This design was run with modified .lib files in place of the original ASAP7 PDK's. Gate delays, capacitances and power were changed (see the excerpt below), so these are not the results of the original ASAP7. The PDK's .lef, .gds and wire RC files are unchanged.

==> src/rtl/sdr_pkg.sv <==
// Shared definitions for the SDRAM command-bus arbiter: state width and encodings.
package sdr_pkg;

  localparam int STATE_W = 4;

  typedef enum logic [STATE_W-1:0] {
    S_INIT  = 4'd0,
    S_IDLE  = 4'd1,
    S_WRITE = 4'd2,
    S_READ  = 4'd3,
    S_REF   = 4'd4
  } sdr_state_t;

endpackage

==> src/rtl/sdr_ref_timer.sv <==
// Auto-refresh interval timer and postponed-refresh counter.
// The timer free-runs 0..REF_PERIOD-1 once enabled; each wrap is one refresh
// demand. Demands accumulate in ref_pend up to REF_MAX_PEND. A demand that
// arrives with the counter already full is lost and flagged in sticky ref_ovf.
module sdr_ref_timer #(
  parameter  int REF_PERIOD   = 1300,
  parameter  int REF_MAX_PEND = 4,
  localparam int CNT_W        = $clog2(REF_PERIOD),
  localparam int PEND_W       = $clog2(REF_MAX_PEND + 1)
) (
  input  logic              clk,
  input  logic              rst_n,
  input  logic              en,
  input  logic              ref_done_ack,
  output logic [PEND_W-1:0] ref_pend,
  output logic              ref_ovf
);

  localparam logic [CNT_W-1:0]  CNT_LAST = CNT_W'(REF_PERIOD - 1);
  localparam logic [PEND_W-1:0] PEND_MAX = PEND_W'(REF_MAX_PEND);

  logic [CNT_W-1:0] cnt;
  logic             tick;

  assign tick = en && (cnt == CNT_LAST);

  // Interval timer: parked at 0 until enabled, then counts and wraps.
  always_ff @(posedge clk) begin
    if (!rst_n || !en) begin
      cnt <= '0;
    end else if (cnt == CNT_LAST) begin
      cnt <= '0;
    end else begin
      cnt <= cnt + 1'b1;
    end
  end

  // Pending counter: a tick and an ack in the same cycle cancel out.
  always_ff @(posedge clk) begin
    if (!rst_n) begin
      ref_pend <= '0;
      ref_ovf  <= 1'b0;
    end else if (tick && !ref_done_ack) begin
      if (ref_pend == PEND_MAX) begin
        ref_ovf <= 1'b1;
      end else begin
        ref_pend <= ref_pend + 1'b1;
      end
    end else if (ref_done_ack && !tick) begin
      if (ref_pend != '0) begin
        ref_pend <= ref_pend - 1'b1;
      end
    end
  end

endmodule

==> src/rtl/sdr_arb.sv <==
// SDRAM command-bus arbiter between write, read and auto-refresh sequencers.
// Handshake: sdr_wr_req/sdr_rd_req are levels held until the matching grant
// rises; a grant then stays high until the owner's single-cycle completion
// strobe (wr_exit/rd_done/ref_done) is sampled, after which the arbiter spends
// at least one cycle in S_IDLE before granting again. Grants are registered
// alongside the state so they always match sdr_state.
module sdr_arb
  import sdr_pkg::*;
#(
  parameter int REF_PERIOD   = 1300,
  parameter int REF_MAX_PEND = 4
) (
  input  logic               clk,
  input  logic               rst_n,
  input  logic               init_done,
  input  logic               sdr_wr_req,
  input  logic               sdr_rd_req,
  input  logic               wr_exit,
  input  logic               rd_done,
  input  logic               ref_done,
  output logic               wr_grant,
  output logic               rd_grant,
  output logic               ref_grant,
  output logic [STATE_W-1:0] sdr_state,
  output logic               ref_urgent,
  output logic               ref_ovf
);

  localparam int PEND_W = $clog2(REF_MAX_PEND + 1);

  sdr_state_t        state_q;
  logic              last_rd;   // 1 when the most recent data grant was a read
  logic [PEND_W-1:0] ref_pend;
  logic              ref_done_ack;

  assign sdr_state    = state_q;
  assign ref_done_ack = ref_done && (state_q == S_REF);
  assign ref_urgent   = (ref_pend == PEND_W'(REF_MAX_PEND));

  sdr_ref_timer #(
    .REF_PERIOD  (REF_PERIOD),
    .REF_MAX_PEND(REF_MAX_PEND)
  ) u_ref (
    .clk         (clk),
    .rst_n       (rst_n),
    .en          (init_done),
    .ref_done_ack(ref_done_ack),
    .ref_pend    (ref_pend),
    .ref_ovf     (ref_ovf)
  );

  // Arbiter FSM with grants registered together with the state.
  always_ff @(posedge clk) begin
    if (!rst_n) begin
      state_q   <= S_INIT;
      wr_grant  <= 1'b0;
      rd_grant  <= 1'b0;
      ref_grant <= 1'b0;
      last_rd   <= 1'b1;
    end else begin
      case (state_q)
        S_INIT: begin
          if (init_done) begin
            state_q <= S_IDLE;
          end
        end
        S_IDLE: begin
          if (ref_urgent) begin
            state_q   <= S_REF;
            ref_grant <= 1'b1;
          end else if (sdr_wr_req && (!sdr_rd_req || last_rd)) begin
            state_q  <= S_WRITE;
            wr_grant <= 1'b1;
            last_rd  <= 1'b0;
          end else if (sdr_rd_req) begin
            state_q  <= S_READ;
            rd_grant <= 1'b1;
            last_rd  <= 1'b1;
          end else if (ref_pend != '0) begin
            state_q   <= S_REF;
            ref_grant <= 1'b1;
          end
        end
        S_WRITE: begin
          if (wr_exit) begin
            state_q  <= S_IDLE;
            wr_grant <= 1'b0;
          end
        end
        S_READ: begin
          if (rd_done) begin
            state_q  <= S_IDLE;
            rd_grant <= 1'b0;
          end
        end
        S_REF: begin
          if (ref_done) begin
            state_q   <= S_IDLE;
            ref_grant <= 1'b0;
          end
        end
        default: begin
          state_q   <= S_INIT;
          wr_grant  <= 1'b0;
          rd_grant  <= 1'b0;
          ref_grant <= 1'b0;
        end
      endcase
    end
  end

endmodule

==> config.mk <==
export PLATFORM = asap7
export DESIGN_NAME = sdr_arb
export DESIGN_NICKNAME = d
export VERILOG_FILES = /design/src/rtl/sdr_pkg.sv /design/src/rtl/sdr_ref_timer.sv /design/src/rtl/sdr_arb.sv
export SDC_FILE = /design/constraint.sdc
export NUM_CORES = 1
export LEC_CHECK = 0
export BUFFER_PORTS_ARGS = -buffer_cell BUFx2_ASAP7_75t_R
export CORE_MARGIN = 1
export CORE_UTILIZATION = 25
export CORNER = TC
export CTS_BUF_LIST = BUFx16f_ASAP7_75t_R
export DETAILED_ROUTE_END_ITERATION = 12
export GPL_TIMING_DRIVEN = 0
export MAX_ROUTING_LAYER = M5
export PLACE_DENSITY = 0.41
export SKIP_LAST_GASP = 1
export SLEW_MARGIN = 20
export SYNTH_ARGS = -nofsm -noshare
export SYNTH_HDL_FRONTEND = slang
export SYNTH_SLANG_ARGS = --single-unit
export TC_NLDM_LIB_FILES = /design/modified/asap7sc7p5t_AO_RVT_TT_nldm_211120.lib /design/modified/asap7sc7p5t_INVBUF_RVT_TT_nldm_220122.lib /design/modified/asap7sc7p5t_OA_RVT_TT_nldm_211120.lib /design/modified/asap7sc7p5t_SIMPLE_RVT_TT_nldm_211120.lib /design/modified/asap7sc7p5t_SEQ_RVT_TT_nldm_220123.lib
export TNS_END_PERCENT = 5
==> constraint.sdc <==
# times in ps, capacitances in fF
create_clock -name clk -period 600 [get_ports clk]
set_input_delay 120 -clock clk [delete_from_list [all_inputs] [get_ports clk]]
set_output_delay 120 -clock clk [all_outputs]
set_load 2 [all_outputs]
==> asap7_excerpts/config.mk <==
# From asap7/config.mk (excerpt)
# A value set with ?= is a default, which the design's own settings replace.
export DONT_USE_CELLS          = *x1p*_ASAP7* *xp*_ASAP7*
export DONT_USE_CELLS          += SDF* ICG*
export PLACE_DENSITY ?= 0.60
export MIN_ROUTING_LAYER       ?= M2
export MIN_CLK_ROUTING_LAYER   ?= M4
export MAX_ROUTING_LAYER       ?= M7
==> asap7_excerpts/tech.lef <==
# From asap7/lef/asap7_tech_1x_201209.lef (excerpt)
LAYER M1
  TYPE ROUTING ;
  DIRECTION VERTICAL ;
  PITCH 0.036 ;
  WIDTH 0.018 ;
END M1
LAYER M2
  TYPE ROUTING ;
  DIRECTION HORIZONTAL ;
  WIDTH 0.018 ;
  PITCH 0.045 0.036 ;
END M2
LAYER M3
  TYPE ROUTING ;
  DIRECTION VERTICAL ;
  PITCH 0.036 ;
  WIDTH 0.018 ;
END M3
LAYER M4
  TYPE ROUTING ;
  DIRECTION HORIZONTAL ;
  PITCH 0.048 ;
  WIDTH 0.024 ;
END M4
LAYER M5
  TYPE ROUTING ;
  DIRECTION VERTICAL ;
  PITCH 0.048 ;
  WIDTH 0.024 ;
END M5
LAYER M6
  TYPE ROUTING ;
  DIRECTION HORIZONTAL ;
  PITCH 0.064 ;
  WIDTH 0.032 ;
END M6
LAYER M7
  TYPE ROUTING ;
  DIRECTION VERTICAL ;
  PITCH 0.064 ;
  WIDTH 0.032 ;
  TYPE ROUTING ;
  DIRECTION VERTICAL ;
END M7
# From asap7/lef/asap7sc7p5t_28_R_1x_220121a.lef (excerpt)
SITE asap7sc7p5t
  CLASS CORE ;
  SIZE 0.054 BY 0.270 ;
END asap7sc7p5t
==> asap7_excerpts/setRC.tcl <==
# From asap7/setRC.tcl (excerpt)
# Resistance in kohm and capacitance in fF, per um of wire. Final timing uses extracted values instead.
set_layer_rc -layer M2 -resistance 4.62311E-02 -capacitance 1.84542E-01
set_layer_rc -layer M3 -resistance 3.63251E-02 -capacitance 1.53955E-01
set_layer_rc -layer M4 -resistance 2.03083E-02 -capacitance 1.89434E-01
set_layer_rc -layer M5 -resistance 1.93005E-02 -capacitance 1.71593E-01
set_layer_rc -layer M6 -resistance 1.18619E-02 -capacitance 1.76146E-01
set_layer_rc -layer M7 -resistance 1.25311E-02 -capacitance 1.47030E-01
set_wire_rc -signal -resistance 3.23151E-02 -capacitance 1.73323E-01
set_wire_rc -clock -resistance 5.13971E-02 -capacitance 1.44549E-01
==> asap7_excerpts/modified/cells.lib <==
/* Modified .lib (not the original ASAP7 values) */
/* An excerpt, not the whole library; the values are the modified ones that the flow read. It holds,
   for a selection of cell families, the type with the most total area after synthesis (run 1). Some
   cells of the worst setup path after layout (run 1) are included. Delay tables are given for some
   arcs of that path, cut to the rows and columns near its slews and loads. Where several tables fit
   an arc's edges, the slowest sets its delay; tables that set no delay on this path are left out.
   The other tables are samples, cut to their first index points. All files have the units and
   conditions of the first. Other cells, attributes and tables are omitted. */
/* /design/modified/asap7sc7p5t_AO_RVT_TT_nldm_211120.lib (modified) */
library (asap7sc7p5t_AO_RVT_TT_nldm_211120) {
  delay_model : table_lookup;
  capacitive_load_unit (1,ff);
  leakage_power_unit : "1pW";
  time_unit : "1ps";
  voltage_unit : "1V";
  input_threshold_pct_fall : 50;
  input_threshold_pct_rise : 50;
  nom_voltage : 0.7;
  output_threshold_pct_fall : 50;
  output_threshold_pct_rise : 50;
  slew_lower_threshold_pct_fall : 10;
  slew_lower_threshold_pct_rise : 10;
  slew_upper_threshold_pct_fall : 90;
  slew_upper_threshold_pct_rise : 90;
  lu_table_template (delay_template_7x7_x1) {
    variable_1 : input_net_transition;
    variable_2 : total_output_net_capacitance;
  }
  cell (AO221x1_ASAP7_75t_R) {
    area : 0.1458;
    leakage_power () {
      value : 161.337;
    }
    pin (Y) {
      direction : output;
      function : "(A1 * A2) + (B1 * B2) + (C)";
      timing () {
        related_pin : "A1";
        timing_sense : positive_unate;
        timing_type : combinational;
        cell_rise (delay_template_7x7_x1) {
          index_1 ("5, 10, 20");
          index_2 ("0.72, 1.44, 2.88");
          values ( \
            "27.3601, 31.4262, 38.3979", \
            "28.8996, 32.9622, 39.9333", \
            "32.3862, 36.4582, 43.4101" \
          );
        }
      }
    }
    pin (A1) {
      direction : input;
      capacitance : 0.42;
    }
    pin (A2) {
      direction : input;
      capacitance : 0.389469;
    }
    pin (B1) {
      direction : input;
      capacitance : 0.460874;
    }
    pin (B2) {
      direction : input;
      capacitance : 0.431609;
    }
    pin (C) {
      direction : input;
      capacitance : 0.428676;
    }
  }
}
/* /design/modified/asap7sc7p5t_INVBUF_RVT_TT_nldm_220122.lib (modified) */
library (asap7sc7p5t_INVBUF_RVT_TT_nldm_211120) {
  lu_table_template (delay_template_7x7_x1) {
    variable_1 : input_net_transition;
    variable_2 : total_output_net_capacitance;
  }
  cell (BUFx2_ASAP7_75t_R) {
    area : 0.0729;
    leakage_power () {
      value : 236.017;
    }
    pin (Y) {
      direction : output;
      function : "A";
    }
    pin (A) {
      direction : input;
      capacitance : 0.45948;
    }
  }
  cell (BUFx6f_ASAP7_75t_R) {
    area : 0.1458;
    pin (Y) {
      direction : output;
      function : "A";
      timing () {
        related_pin : "A";
        timing_sense : positive_unate;
        timing_type : combinational;
        cell_fall (delay_template_7x7_x1) {
          index_1 ("10, 20");
          index_2 ("2.88, 5.76");
          values ( \
            "15.2098, 17.1451", \
            "18.2839, 20.1919" \
          );
        }
      }
    }
    pin (A) {
      direction : input;
      capacitance : 1.03447;
    }
  }
  cell (INVx1_ASAP7_75t_R) {
    area : 0.04374;
    leakage_power () {
      value : 65.4833;
    }
    pin (Y) {
      direction : output;
      function : "!A";
      timing () {
        related_pin : "A";
        timing_sense : negative_unate;
        timing_type : combinational;
        cell_fall (delay_template_7x7_x1) {
          index_1 ("5, 10, 20, 40");
          index_2 ("0.72, 1.44");
          values ( \
            "6.18534, 8.64811", \
            "7.94441, 10.4644", \
            "10.4093, 13.7755", \
            "13.6671, 18.3573" \
          );
        }
      }
    }
    pin (A) {
      direction : input;
      capacitance : 0.446348;
    }
  }
}
/* /design/modified/asap7sc7p5t_OA_RVT_TT_nldm_211120.lib (modified) */
library (asap7sc7p5t_OA_RVT_TT_nldm_211120) {
  lu_table_template (delay_template_7x7_x1) {
    variable_1 : input_net_transition;
    variable_2 : total_output_net_capacitance;
  }
  power_lut_template (power_template_7x7_x1) {
    variable_1 : input_transition_time;
    variable_2 : total_output_net_capacitance;
  }
  cell (OA211x2_ASAP7_75t_R) {
    area : 0.11664;
    pin (Y) {
      direction : output;
      function : "(A1 * B * C) + (A2 * B * C)";
      timing () {
        related_pin : "C";
        timing_sense : positive_unate;
        timing_type : combinational;
        when : "(A1 * A2 * B)";
        cell_fall (delay_template_7x7_x1) {
          index_1 ("5, 10");
          index_2 ("1.44, 2.88, 5.76");
          values ( \
            "41.0764, 45.5774, 52.7424", \
            "42.8992, 47.4263, 54.5748" \
          );
        }
      }
    }
    pin (A1) {
      direction : input;
      capacitance : 0.434402;
    }
    pin (A2) {
      direction : input;
      capacitance : 0.460048;
    }
    pin (B) {
      direction : input;
      capacitance : 0.350493;
    }
    pin (C) {
      direction : input;
      capacitance : 0.359964;
    }
  }
  cell (OA21x2_ASAP7_75t_R) {
    area : 0.10206;
    leakage_power () {
      value : 199.161;
    }
    pin (Y) {
      direction : output;
      function : "(A1 * B) + (A2 * B)";
      internal_power () {
        related_pin : "B";
        when : "(!A1 * A2)";
        rise_power (power_template_7x7_x1) {
          index_1 ("5, 10");
          index_2 ("1.44, 2.88, 5.76");
          values ( \
            "0.19566, 0.205116, 0.214709", \
            "0.191489, 0.200659, 0.210498" \
          );
        }
      }
    }
    pin (A1) {
      direction : input;
      capacitance : 0.493669;
    }
    pin (A2) {
      direction : input;
      capacitance : 0.520553;
    }
    pin (B) {
      direction : input;
      capacitance : 0.509662;
    }
  }
}
/* /design/modified/asap7sc7p5t_SIMPLE_RVT_TT_nldm_211120.lib (modified) */
library (asap7sc7p5t_SIMPLE_RVT_TT_nldm_211120) {
  lu_table_template (delay_template_7x7_x1) {
    variable_1 : input_net_transition;
    variable_2 : total_output_net_capacitance;
  }
  power_lut_template (power_template_7x7_x1) {
    variable_1 : input_transition_time;
    variable_2 : total_output_net_capacitance;
  }
  cell (AND3x1_ASAP7_75t_R) {
    area : 0.08748;
    leakage_power () {
      value : 145.094;
    }
    pin (Y) {
      direction : output;
      function : "(A * B * C)";
      timing () {
        related_pin : "A";
        timing_sense : positive_unate;
        timing_type : combinational;
        cell_rise (delay_template_7x7_x1) {
          index_1 ("5, 10, 20");
          index_2 ("0.72, 1.44");
          values ( \
            "14.6751, 17.2094", \
            "15.5433, 18.1092", \
            "17.4636, 19.9557" \
          );
        }
      }
      internal_power () {
        related_pin : "C";
        rise_power (power_template_7x7_x1) {
          index_1 ("5, 10, 20");
          index_2 ("0.72, 1.44, 2.88");
          values ( \
            "0.121149, 0.126433, 0.132114", \
            "0.117165, 0.122207, 0.127921", \
            "0.111292, 0.115867, 0.118705" \
          );
        }
      }
    }
    pin (A) {
      direction : input;
      capacitance : 0.501292;
    }
    pin (B) {
      direction : input;
      capacitance : 0.470063;
    }
    pin (C) {
      direction : input;
      capacitance : 0.469446;
    }
  }
  cell (NAND2x1_ASAP7_75t_R) {
    area : 0.08748;
    leakage_power () {
      value : 84.849;
    }
    pin (Y) {
      direction : output;
      function : "(!A) + (!B)";
      timing () {
        related_pin : "A";
        timing_sense : negative_unate;
        timing_type : combinational;
        cell_rise (delay_template_7x7_x1) {
          index_1 ("5, 10");
          index_2 ("0.72, 1.44, 2.88");
          values ( \
            "9.54693, 12.274, 17.593", \
            "11.1251, 13.9417, 19.2429" \
          );
        }
      }
    }
    pin (A) {
      direction : input;
      capacitance : 0.910968;
    }
    pin (B) {
      direction : input;
      capacitance : 0.911105;
    }
  }
  cell (NOR2x1_ASAP7_75t_R) {
    area : 0.08748;
    leakage_power () {
      value : 79.6009;
    }
    pin (Y) {
      direction : output;
      function : "(!A * !B)";
      timing () {
        related_pin : "A";
        timing_sense : negative_unate;
        timing_type : combinational;
        cell_rise (delay_template_7x7_x1) {
          index_1 ("5, 10, 20");
          index_2 ("0.72, 1.44");
          values ( \
            "11.0154, 14.3454", \
            "12.8, 16.1562", \
            "15.6334, 19.3681" \
          );
        }
      }
    }
    pin (A) {
      direction : input;
      capacitance : 0.801088;
    }
    pin (B) {
      direction : input;
      capacitance : 0.813744;
    }
  }
  cell (OR3x1_ASAP7_75t_R) {
    area : 0.08748;
    leakage_power () {
      value : 110.641;
    }
    pin (Y) {
      direction : output;
      function : "(A) + (B) + (C)";
    }
    pin (A) {
      direction : input;
      capacitance : 0.526443;
    }
    pin (B) {
      direction : input;
      capacitance : 0.492225;
    }
    pin (C) {
      direction : input;
      capacitance : 0.49248;
    }
  }
  cell (OR4x1_ASAP7_75t_R) {
    area : 0.10206;
    pin (Y) {
      direction : output;
      function : "(A) + (B) + (C) + (D)";
      timing () {
        related_pin : "D";
        timing_sense : positive_unate;
        timing_type : combinational;
        cell_fall (delay_template_7x7_x1) {
          index_1 ("5, 10");
          index_2 ("1.44, 2.88");
          values ( \
            "48.0789, 55.8656", \
            "49.2565, 57.042" \
          );
        }
      }
    }
    pin (A) {
      direction : input;
      capacitance : 0.530596;
    }
    pin (B) {
      direction : input;
      capacitance : 0.491151;
    }
    pin (C) {
      direction : input;
      capacitance : 0.487522;
    }
    pin (D) {
      direction : input;
      capacitance : 0.504836;
    }
  }
  cell (TIELOx1_ASAP7_75t_R) {
    area : 0.04374;
    leakage_power () {
      value : 2.98006;
    }
    pin (L) {
      direction : output;
      function : "0";
    }
  }
  cell (XNOR2x1_ASAP7_75t_R) {
    area : 0.17496;
    leakage_power () {
      value : 218.407;
    }
    pin (Y) {
      direction : output;
      function : "(A * B) + (!A * !B)";
      timing () {
        related_pin : "A";
        timing_sense : positive_unate;
        timing_type : combinational;
        when : "B";
        cell_rise (delay_template_7x7_x1) {
          index_1 ("5, 10, 20");
          index_2 ("0.72, 1.44");
          values ( \
            "14.6764, 16.3309", \
            "15.7694, 17.3512", \
            "18.153, 19.7268" \
          );
        }
      }
    }
    pin (A) {
      direction : input;
      capacitance : 1.12447;
    }
    pin (B) {
      direction : input;
      capacitance : 1.1221;
    }
  }
}
/* /design/modified/asap7sc7p5t_SEQ_RVT_TT_nldm_220123.lib (modified) */
library (asap7sc7p5t_SEQ_RVT_TT_nldm_220123) {
  lu_table_template (delay_template_7x7) {
    variable_1 : input_net_transition;
    variable_2 : total_output_net_capacitance;
  }
  power_lut_template (passive_power_template_7x1) {
    variable_1 : input_transition_time;
  }
  cell (DFFHQNx1_ASAP7_75t_R) {
    area : 0.2916;
    leakage_power () {
      value : 358.39;
    }
    pin (QN) {
      direction : output;
      function : "IQN";
      timing () {
        related_pin : "CLK";
        timing_sense : non_unate;
        timing_type : rising_edge;
        cell_rise (delay_template_7x7) {
          index_1 ("5, 10");
          index_2 ("0.72, 1.44, 2.88");
          values ( \
            "30.4756, 33.643, 38.8017", \
            "31.5973, 34.7683, 39.9281" \
          );
        }
      }
    }
    pin (CLK) {
      direction : input;
      capacitance : 0.375041;
      internal_power () {
        when : "(!D * !QN)";
        fall_power (passive_power_template_7x1) {
          index_1 ("5, 10, 20");
          values ( \
            "0.499238, 0.496252, 0.49112" \
          );
        }
      }
    }
    pin (D) {
      direction : input;
      capacitance : 0.441469;
    }
    ff (IQN,IQNN) {
      clocked_on : "CLK";
      next_state : "!D";
    }
  }
}
(results with the modified .lib)
== The excerpt's cells in the synthesized netlist (run 1) ==
{| class="wikitable"
|+ Cells by type
! library cell !! number !! area of all instances (um^2)
|-
| DFFHQNx1 || 22 || 6.415
|-
| AND3x1 || 13 || 1.137
|-
| OA21x2 || 11 || 1.123
|-
| INVx1 || 25 || 1.094
|-
| OA211x2 || 8 || 0.933
|-
| BUFx2 || 11 || 0.802
|-
| NAND2x1 || 9 || 0.787
|-
| OR3x1 || 7 || 0.612
|-
| NOR2x1 || 4 || 0.350
|-
| AO221x1 || 2 || 0.292
|-
| OR4x1 || 2 || 0.204
|-
| XNOR2x1 || 1 || 0.175
|-
| BUFx6f || 1 || 0.146
|-
| TIELOx1 || 1 || 0.044
|-
| types not in the excerpt (22) || 46 || 5.555
|-
| total || 163 || 19.668
|}

== Worst setup path after layout (run 1), arc by arc ==
With extracted wires. A load is pins plus wire; the timer also models wire resistance, so a delay can differ from the table's value at that load.

* Path kind: input -> register
* Input arrival: 120.0 ps

{| class="wikitable"
|+ Arc by arc
! library cell !! pins !! edges !! input wire delay (ps) !! input slew (ps) !! load (fF) !! arc delay (ps)
|-
| BUFx2 || A to Y || rise to rise || 0.0 || 0.1 || 3.02 || 16.3
|-
| INVx1 || A to Y || rise to fall || 0.3 || 15.2 || 0.54 || 8.5
|-
| OR4x1 || D to Y || fall to fall || 0.0 || 8.1 || 2.33 || 53.5
|-
| OR5x1 || D to Y || fall to fall || 0.4 || 30.6 || 2.09 || 67.8
|-
| OA21x2 || A1 to Y || fall to fall || 0.2 || 31.6 || 0.51 || 31.1
|-
| OA211x2 || C to Y || fall to fall || 0.0 || 9.5 || 1.09 || 41.6
|-
| BUFx6f || A to Y || fall to fall || 0.1 || 15.6 || 0.48 || 15.3
|}

* Arrival time: 355.2 ps
* Data required time: 627.9 ps
* Slack: 272.7 ps

(results with the modified .lib)
==> run_results.csv, run 1 <==
group,metric,value,unit
setup_path,crit_path_cell_trace,"BUFx2, INVx1, OR4x1, OR5x1, OA21x2, OA211x2, BUFx6f",
layout,drive_above_1_share,40.1,%
run,maxCapViolCount,0,
layout,multi_input_area,11.1,um^2
place,dp_cells,242,
layout,instances_no_fill,246,
clocking,clk_latency,31,ps
logic_synthesis,synth.net_count,171,
timing,worst_pin_slew,50.3,ps
layout,final-seq-area,6.42,um^2
layout,syn_to_final_growth,20.4,%
logic_synthesis,synth.most_common_cell,"INVx1",
logic_synthesis,syn_avg_cell_area,0.121,um^2
route,drt-pass1-iter-count,4,
logic_synthesis,ys_async_sr_fraction,0,%
route,vias_per_cell,6.01,
logic_synthesis,yosys_warnings,1,
logic_synthesis,yosysTopAreaCell,"DFFHQNx1",
logic_synthesis,ys_ff_latch,22,
place,gp_congestion,0.568,
global_routing,grt_overflow,0,
timing,slew_headroom,84.3,%
logic_synthesis,syn_area,19.7,um^2
power_and_ir_drop,p_total,0.134,mW
layout,final_nets,191,
layout,diodes,0,
global_routing,grt_pass1_wl,621,um
die,rows,32,
logic_synthesis,yosysSeqAreaShare,32.6,%
timing,hold_viol_final,0,
route,drtIter0Drc,16,
die,io_pins,17,
route,wl_per_cell,1.52,um
run_status,status,"completed",
clocking,cts_root_buf,"BUFx16f",
clocking,ctsLongestPathBuffers,2,
timing,rsz0062_at_grt,"false",
timing,tns,0,ps
logic_synthesis,synth.distinct_cells,36,
setup_path,critical_path_class,"primary input to register",
logic_synthesis,synth_common_cells,"INVx1, DFFHQNx1, AND3x1",
die,die-area,118,um^2
power_and_ir_drop,pwr_density_cell,5650,nW/um^2
min_path,hp-class,"register to register",
setup_path,cpLargestDelayFamily,"simple AND/OR/NAND/NOR gates",
timing,setup_viol_count_final,0,
setup_path,startpoint_type,"primary input",
timing,period_share,54.5,%
clocking,tritoncts,"built",
place,port_buffers,15,
route,drtAntennaViolNets,0,
timing,max_freq,3060,MHz
logic_synthesis,yosys.area.top_type_share,32.6,%
timing,maxSlewViolCount,0,
timing,skew,1.16,ps
place,dp_hpwl,297,um
clocking,postCtsSetupRepairBufs,0,
clocking,cts_hold_buf,0,
setup_path,end_kind,"register",
setup_path,slowest_delay,68,ps
power_and_ir_drop,leakagePower,30.1,nW
power_and_ir_drop,irDropWorstVdd,1.50,mV
clocking,htreeDepth,1,
logic_synthesis,synth.area.top_cells,"DFFHQNx1, AND3x1, OA21x2, INVx1, OA211x2",
setup_path,path_max_fanout,4,
layout,nFillCells,365,
setup_path,worstPathRequired,628,ps
route,drt-total-wl,375,um
timing,final.min_clock_period,327,ps
logic_synthesis,synthCells,163,
setup_path,cpMaxStageDelayCell,"OR5x1",
clocking,clock_sinks,22,
route,vias,1478,
die,coreArea,76.0,um^2
setup_path,path_buf_inv,3,
logic_synthesis,synthFlopType,"DFFHQNx1",
setup_path,worstPathArrival,355,ps
clocking,clk_pin_slew,9,ps
route,drc_errors,0,
global_routing,grt_max_degree,14,
global_routing,grt_use_total,5.13,%
clocking,ctsResizeCount,0,
clocking,cts_made_buffers,3,
die,dieHeight,10.9,um
layout,final_core_util,31.1,%
global_routing,grt_pass1_vias,1353,
die,start_util,25.9,%
die,die_x,10.9,um
## logic make-up (layout without fill, tap and decap cells)
kind of cell              count (synthesis)  count (layout)  synth area share [%]
other                                     1               1                 0.222
AOI/OAI and AO/OA                        37              37                  23.5
xor gates and xnor gates                  3               3                  2.52
DFF                                      22              22                  32.6
buffers and inverters                    38              57                  10.7
and+or+nand+nor                          62              62                  30.4
## area by class of cell
type	instances	share of cell area [%]
plain buffers	12	4.00
clock buffers	3	4.06
clock inverters	1	0.369
inverters	26	4.93
multi-input cells	102	46.9
flip-flops and latches	22	27.1
well taps	64	7.88
tie cells	1	0.185
repair buffers	15	4.62
## placed cells by master, fill, tap and decap left out, drive strengths merged, types with 3 or more instances in the layout
cell,Yosys,layout
OAI21,4,4
NAND2,9,9
OR3,7,7
BUF,12,30
OR5,3,3
INV,26,27
OR2,4,4
OA211,8,8
AND3,13,13
AND2,8,8
DFFHQN,22,22
AND4,5,5
NOR2,4,4
AO21,3,3
OR4,4,4
OA21,11,11
## metal layers
metal  vias to the layer above  track usage, %  routed length, um
M2                         810            9.47                174
M7                           -               -                  0
M3                          55            7.64                175
M5                           0           0.799                  9
M4                          12            1.24                 15
M6                           0               -                  0
M1                         601               -                  -
## sequential cells by signal, indices dropped and copies added, names as in the netlist
name            flops
last_rd             1
rd_grant            1
ref_grant           1
sdr_state           3
u_ref.cnt          11
u_ref.ref_ovf       1
u_ref.ref_pend      3
wr_grant            1
## report_power, final
part	switching [mW]	leakage [nW]	internal [mW]
logic	0.0209	19.7	0.0208
registers	0.00223	7.56	0.0435
clock network	0.0159	2.79	0.0305
total	0.0390	30.1	0.0948
## final timing paths
check / start / to / cells past startpoint / slack, ps
worst min-delay path: u_ref.cnt[7] / u_ref.cnt[7] / 2 / 48
worst max register to register: u_ref.cnt[5] / u_ref.ref_pend[2] / 6 / 332
worst max-delay path: init_done / u_ref.ref_pend[2] / 7 / 273
worst min register to register: u_ref.cnt[7] / u_ref.cnt[7] / 2 / 48
## tightest hold or removal path: stages (launching register included)
cell and delay, ps:
DFFHQNx1 37, NAND2x1 9, AND3x1 10
## metrics by stage
step           hold slack, ps  area [um^2]  setup slack (ps)
2_1_floorplan            44.2         19.7               272
6_report                 47.7         23.7               273
3_3_place_gp             47.3         22.6               242
5_1_grt                  49.8         23.7               267
4_1_cts                  47.7         23.7               273
3_5_place_dp             47.2         22.6               242
Note: power is estimated with default switching activity, not from simulation.
==> run 2, diff against run 1 <==
Settings changed: PLACE_DENSITY 0.41 to 0.42.
Clock period 600 ps to 270 ps, I/O delays scaled along.
(results with the modified .lib)
==> run 2 against run 1 <==
Compared with the run above: count of clock-buffer cells in the layout is the same; first-iteration DRC count is 140% higher; sequential cell count stayed put; register-to-register slack lost 330 ps; sequential power is 120% higher; critical path type is now register to register; largest cell class unchanged; largest power group unchanged.
==> run_results.csv, run 2 (synthesis results as in run 1) <==
group,metric,value,unit
run_status,status,"completed",
layout,final_cell_area,24.2,um^2
clocking,cts_root_buf,"BUFx16f",
die,dieHeight,10.9,um
place,port_buffers,15,
timing,worst_pin_slew,51.7,ps
setup_path,slowest_delay,68,ps
power_and_ir_drop,intPower,0.211,mW
clocking,ctsResizeCount,0,
layout,largest_reg_flops,11,
setup_path,crit_path_start,"u_ref.cnt[5]",
clocking,tritoncts,"built",
power_and_ir_drop,irDropWorstVdd,4.68,mV
timing,hold_viol_final,0,
setup_path,startpoint_type,"register",
global_routing,grt_use_m3,7.79,%
die,io_pins,17,
clocking,cts_made_buffers,3,
global_routing,grt_pass1_wl,628,um
power_and_ir_drop,leakagePower,32.2,nW
place,dp_hpwl,298,um
power_and_ir_drop,switchingPower,0.0863,mW
setup_path,critical_path_class,"register to register",
power_and_ir_drop,pwr_density_cell,12300,nW/um^2
clocking,htreeDepth,1,
timing,maxSlewViolCount,0,
clocking,clk_latency,31,ps
place,placed_area,22.6,um^2
clocking,clk_pin_slew,10,ps
global_routing,grt_max_degree,14,
clocking,ctsLongestPathBuffers,2,
route,wl_per_cell,1.52,um
setup_path,worstPathRequired,298,ps
setup_path,ff2ff_path_depth,6,
setup_path,path_depth,6,
timing,setup_viol_count_final,0,
setup_path,reg2reg_to,"u_ref.ref_pend[2]",
power_and_ir_drop,p_comb_share,31.2,%
power_and_ir_drop,pwr-share-clk,34.6,%
layout,final_core_util,31.8,%
global_routing,use_m4,1.64,%
layout,diodes,0,
global_routing,grt_pass1_vias,1361,
timing,final.min_clock_period,264,ps
die,rows,32,
route,vias_per_cell,5.83,
power_and_ir_drop,swShare,29.0,%
setup_path,r2r_slack,6,ps
die,die_x,10.9,um
setup_path,endpoint,"u_ref.ref_pend[2]",
setup_path,cpLargestDelayFamily,"simple AND/OR/NAND/NOR gates",
timing,max_freq,3790,MHz
route,drt-total-wl,382,um
setup_path,path_buf_inv,2,
timing,skew,1.22,ps
timing,period_share,97.8,%
setup_path,crit_path_cell_trace,"INVx3, OR4x1, OR5x1, OA21x2, OA211x2, BUFx6f",
layout,nFillCells,360,
clocking,clock_sinks,22,
layout,drive_above_1_share,42.0,%
layout,syn_to_final_growth,23.1,%
global_routing,grt_use_m2,9.25,%
run,maxCapViolCount,0,
min_path,hp-class,"register to register",
layout,final_common_cell,"BUFx2",
die,start_util,25.9,%
layout,final_cell_mix,"BUFx2, INVx1, DFFHQNx1",
timing,fin_ws,5.81,ps
die,die-area,118,um^2
route,drt-pass1-iter-count,3,
route,vias,1470,
timing,slew_headroom,83.8,%
setup_path,cpMaxStageDelayCell,"OR5x1",
layout,regMostFlops,"u_ref.cnt",
setup_path,path_max_fanout,4,
global_routing,top_usage_layer,"M2",
die,coreArea,76.0,um^2
power_and_ir_drop,pwr-share-seq,34.2,%
route,drtIter0Drc,38,
place,post-place-ws,-23.2,ps
setup_path,end_kind,"register",
setup_path,worstPathArrival,293,ps
route,drtAntennaViolNets,0,
place,gp_congestion,0.562,
layout,final_nets,197,
route,drc_errors,0,
global_routing,grt_overflow,0,
global_routing,grt_use_total,5.20,%
setup_path,rr_startpoint,"u_ref.cnt[5]",
-- run 2: through the flow --
| step | hold WS (ps) | instances | setup TNS (ps) | power, mW |
|---|---|---|---|---|
| 2_1_floorplan | 44.2 | 163 | 0 | 0.180 |
| 5_1_grt | 48.7 | 252 | -1.53 | 0.308 |
| 3_3_place_gp | 47.2 | 242 | -33.5 | 0.197 |
| 6_report | 47.2 | 252 | 0 | 0.297 |
| 3_5_place_dp | 47.0 | 242 | -35.1 | 0.196 |
| 4_1_cts | 47.4 | 246 | 0 | 0.299 |
-- run 2: area by class of cell --
type,instances,area [um^2],share of cell area (%)
clock buffer,3,0.962,3.98
clock inverter,1,0.0875,0.361
timing repair buffer,21,1.62,6.69
buffer,12,0.948,3.92
sequential,22,6.42,26.5
multi-input combinational,102,11.1,45.8
tap,64,1.87,7.71
tie,1,0.0437,0.181
inverter,26,1.17,4.82
-- run 2: how the worst min path moves through the flow --
stage          slack [ps]  cells past startpoint           end         start
2_1_floorplan          44                      1  u_ref.cnt[0]  u_ref.cnt[0]
4_1_cts                47                      2  u_ref.cnt[7]  u_ref.cnt[7]
3_5_place_dp           47                      2  u_ref.cnt[7]  u_ref.cnt[7]
3_3_place_gp           47                      1  u_ref.cnt[0]  u_ref.cnt[0]
5_1_grt                49                      1  u_ref.cnt[0]  u_ref.cnt[0]
6_report               47                      2  u_ref.cnt[7]  u_ref.cnt[7]
-- run 2: power by group through the flow --
stage                     Sequential, mW  Clock (mW)  Combinational, mW
after floorplan                    0.103           0             0.0774
after global placement             0.103           0             0.0934
after detailed placement           0.103           0             0.0927
after CTS                          0.102       0.105             0.0931
after global routing               0.102       0.108             0.0980
final                              0.102       0.103             0.0927
-- run 2: what timing repair did --
action,in CTS,in global routing
hold buffers,0,0
setup endpoints to repair,0,1
setup buffers,0,6
-- run 2: worst reg2reg max path, stage by stage, from the launching register on --
cell and delay (ps):
DFFHQNx1 42, INVx3 11, OR4x1 53, OR5x1 68
OA21x2 31, OA211x2 42, BUFx6f 15
-- run 2: layer usage --
layer  routed length [um]  share of wire [%]
M7                      0                  0
M6                      0                  0
M5                      6                1.6
M4                     26                6.8
M3                    180                 47
M2                    168                 44
==> run 3, diff against run 2 <==
Settings changed: CORE_ASPECT_RATIO from default to 2, SLEW_MARGIN 20 to 0.
(results with the modified .lib)
==> run 3 against run 2 <==
Compared with the run above: largest cell class unchanged; sequential share of layout area decreased by 0.41 points; count of clock-buffer cells in the layout unchanged; hold slack improved by 0.19 ps; critical path type unchanged; core utilization about the same.
==> run_results.csv, run 3 (synthesis results as in run 1) <==
group,metric,value,unit
clocking,clk_pin_slew,10,ps
layout,final_common_cell,"BUFx2",
timing,hold_viol_final,0,
clocking,tritoncts,"built",
setup_path,path_max_fanout,5,
clocking,clk_latency,31,ps
layout,final_cell_mix,"BUFx2, INVx1, DFFHQNx1",
die,die-area,120,um^2
layout,instances_no_fill,275,
clocking,ctsResizeCount,0,
layout,regMostFlops,"u_ref.cnt",
route,wl_per_cell,1.39,um
min_path,hp-class,"register to register",
setup_path,worstPathRequired,299,ps
route,drt-pass1-iter-count,2,
setup_path,r2r_slack,9,ps
global_routing,grt_pass1_wl,630,um
min_path,hold_depth,2,
route,vias,1464,
global_routing,grt_overflow,0,
setup_path,ff2ff_path_depth,6,
clocking,cts_root_buf,"BUFx16f",
route,drc_errors,0,
timing,worst_pin_slew,49.0,ps
setup_path,end_kind,"register",
timing,period_share,96.8,%
die,die_x,8.27,um
setup_path,critical_path_class,"register to register",
layout,final_cell_area,24.6,um^2
global_routing,grt_use_total,5.38,%
layout,final_core_util,31.9,%
timing,final.min_clock_period,261,ps
route,vias_per_cell,5.32,
die,io_pins,17,
power_and_ir_drop,irDropWorstVdd,2.78,mV
die,dieHeight,14.5,um
layout,diodes,0,
layout,largest_reg_flops,11,
layout,drive_above_1_share,40.4,%
setup_path,startpoint_type,"register",
global_routing,grt_max_degree,14,
place,port_buffers,15,
timing,maxSlewViolCount,0,
place,gp_congestion,0.514,
die,coreArea,77.1,um^2
die,rows,46,
route,drtAntennaViolNets,0,
setup_path,worstPathArrival,290,ps
clocking,clock_sinks,22,
run_status,status,"completed",
route,drtIter0Drc,56,
clocking,cts_hold_buf,0,
timing,rsz0062_at_grt,"false",
die,start_util,25.5,%
layout,syn_to_final_growth,25.0,%
clocking,cts_made_buffers,3,
clocking,ctsLongestPathBuffers,2,
power_and_ir_drop,leakagePower,30.4,nW
place,dp_cells,270,
timing,setup_viol_count_final,0,
power_and_ir_drop,pwr_density_cell,12100,nW/um^2
timing,max_freq,3830,MHz
clocking,htreeDepth,1,
route,drt-total-wl,382,um
layout,final_nets,192,
place,dp_hpwl,296,um
run,maxCapViolCount,0,
global_routing,grt_pass1_vias,1363,
place,placed_area,23.4,um^2
timing,slew_headroom,84.7,%
timing,skew,1.61,ps
run 3: changes by cell type in the layout (fill, tap and decap cells not counted), sizes merged:
cell	previous run	this run
BUF	36	31
run 3: worst paths after layout:
check | startpoint | to
worst max-delay path | u_ref.cnt[5] | u_ref.ref_pend[2]
worst min-delay path | u_ref.cnt[7] | u_ref.cnt[7]
worst max register to register | u_ref.cnt[5] | u_ref.ref_pend[2]
worst min register to register | u_ref.cnt[7] | u_ref.cnt[7]
run 3: worst max-delay path: stages (launching register included):
cell	delay, ps
DFFHQNx1	44
INVx3	11
OR4x1	53
OR5x1	62
OA21x2	29
OA211x2	42
BUFx6f	16
run 3: metrics by stage:
| stage | setup WS (ps) | power (mW) | hold slack (ps) | TNS [ps] |
|---|---|---|---|---|
| after floorplan | 7.80 | 0.180 | 44.2 | 0 |
| after global placement | -24.3 | 0.197 | 47.7 | -35.1 |
| after detailed placement | -22.5 | 0.196 | 47.4 | -32.3 |
| after CTS | 0.0240 | 0.299 | 47.9 | 0 |
| after global routing | 1.20 | 0.307 | 49.8 | 0 |
| final | 8.67 | 0.297 | 47.4 | 0 |
run 3: routing by layer:
metal	share of wire [%]	global-route usage (%)	wire, um
M5	2.6	1.62	10
M7	0	-	0
M4	6.0	1.12	23
M3	47	7.56	178
M6	0	-	0
M2	44	9.89	169
run 3: cell type report:
class,count,area (um^2)
multi-input cells,102,11.1
clock inverters,1,0.0875
flip-flops and latches,22,6.42
plain buffers,12,0.948
repair buffers,16,1.18
inverters,26,1.17
fillers,386,52.5
tie cells,1,0.0437
well taps,92,2.68
clock buffers,3,0.962
run 3: where the power goes:
group | internal [mW] | leakage, nW | switching [mW] | total, mW
Clock | 0.0677 | 2.79 | 0.0350 | 0.103
Sequential | 0.0967 | 7.56 | 0.00465 | 0.101
Combinational | 0.0463 | 20.1 | 0.0464 | 0.0927
run 3: what timing repair did:
item	CTS	global route
setup buffers	0	1
setup endpoints to repair	0	1
hold endpoints to repair	0	0
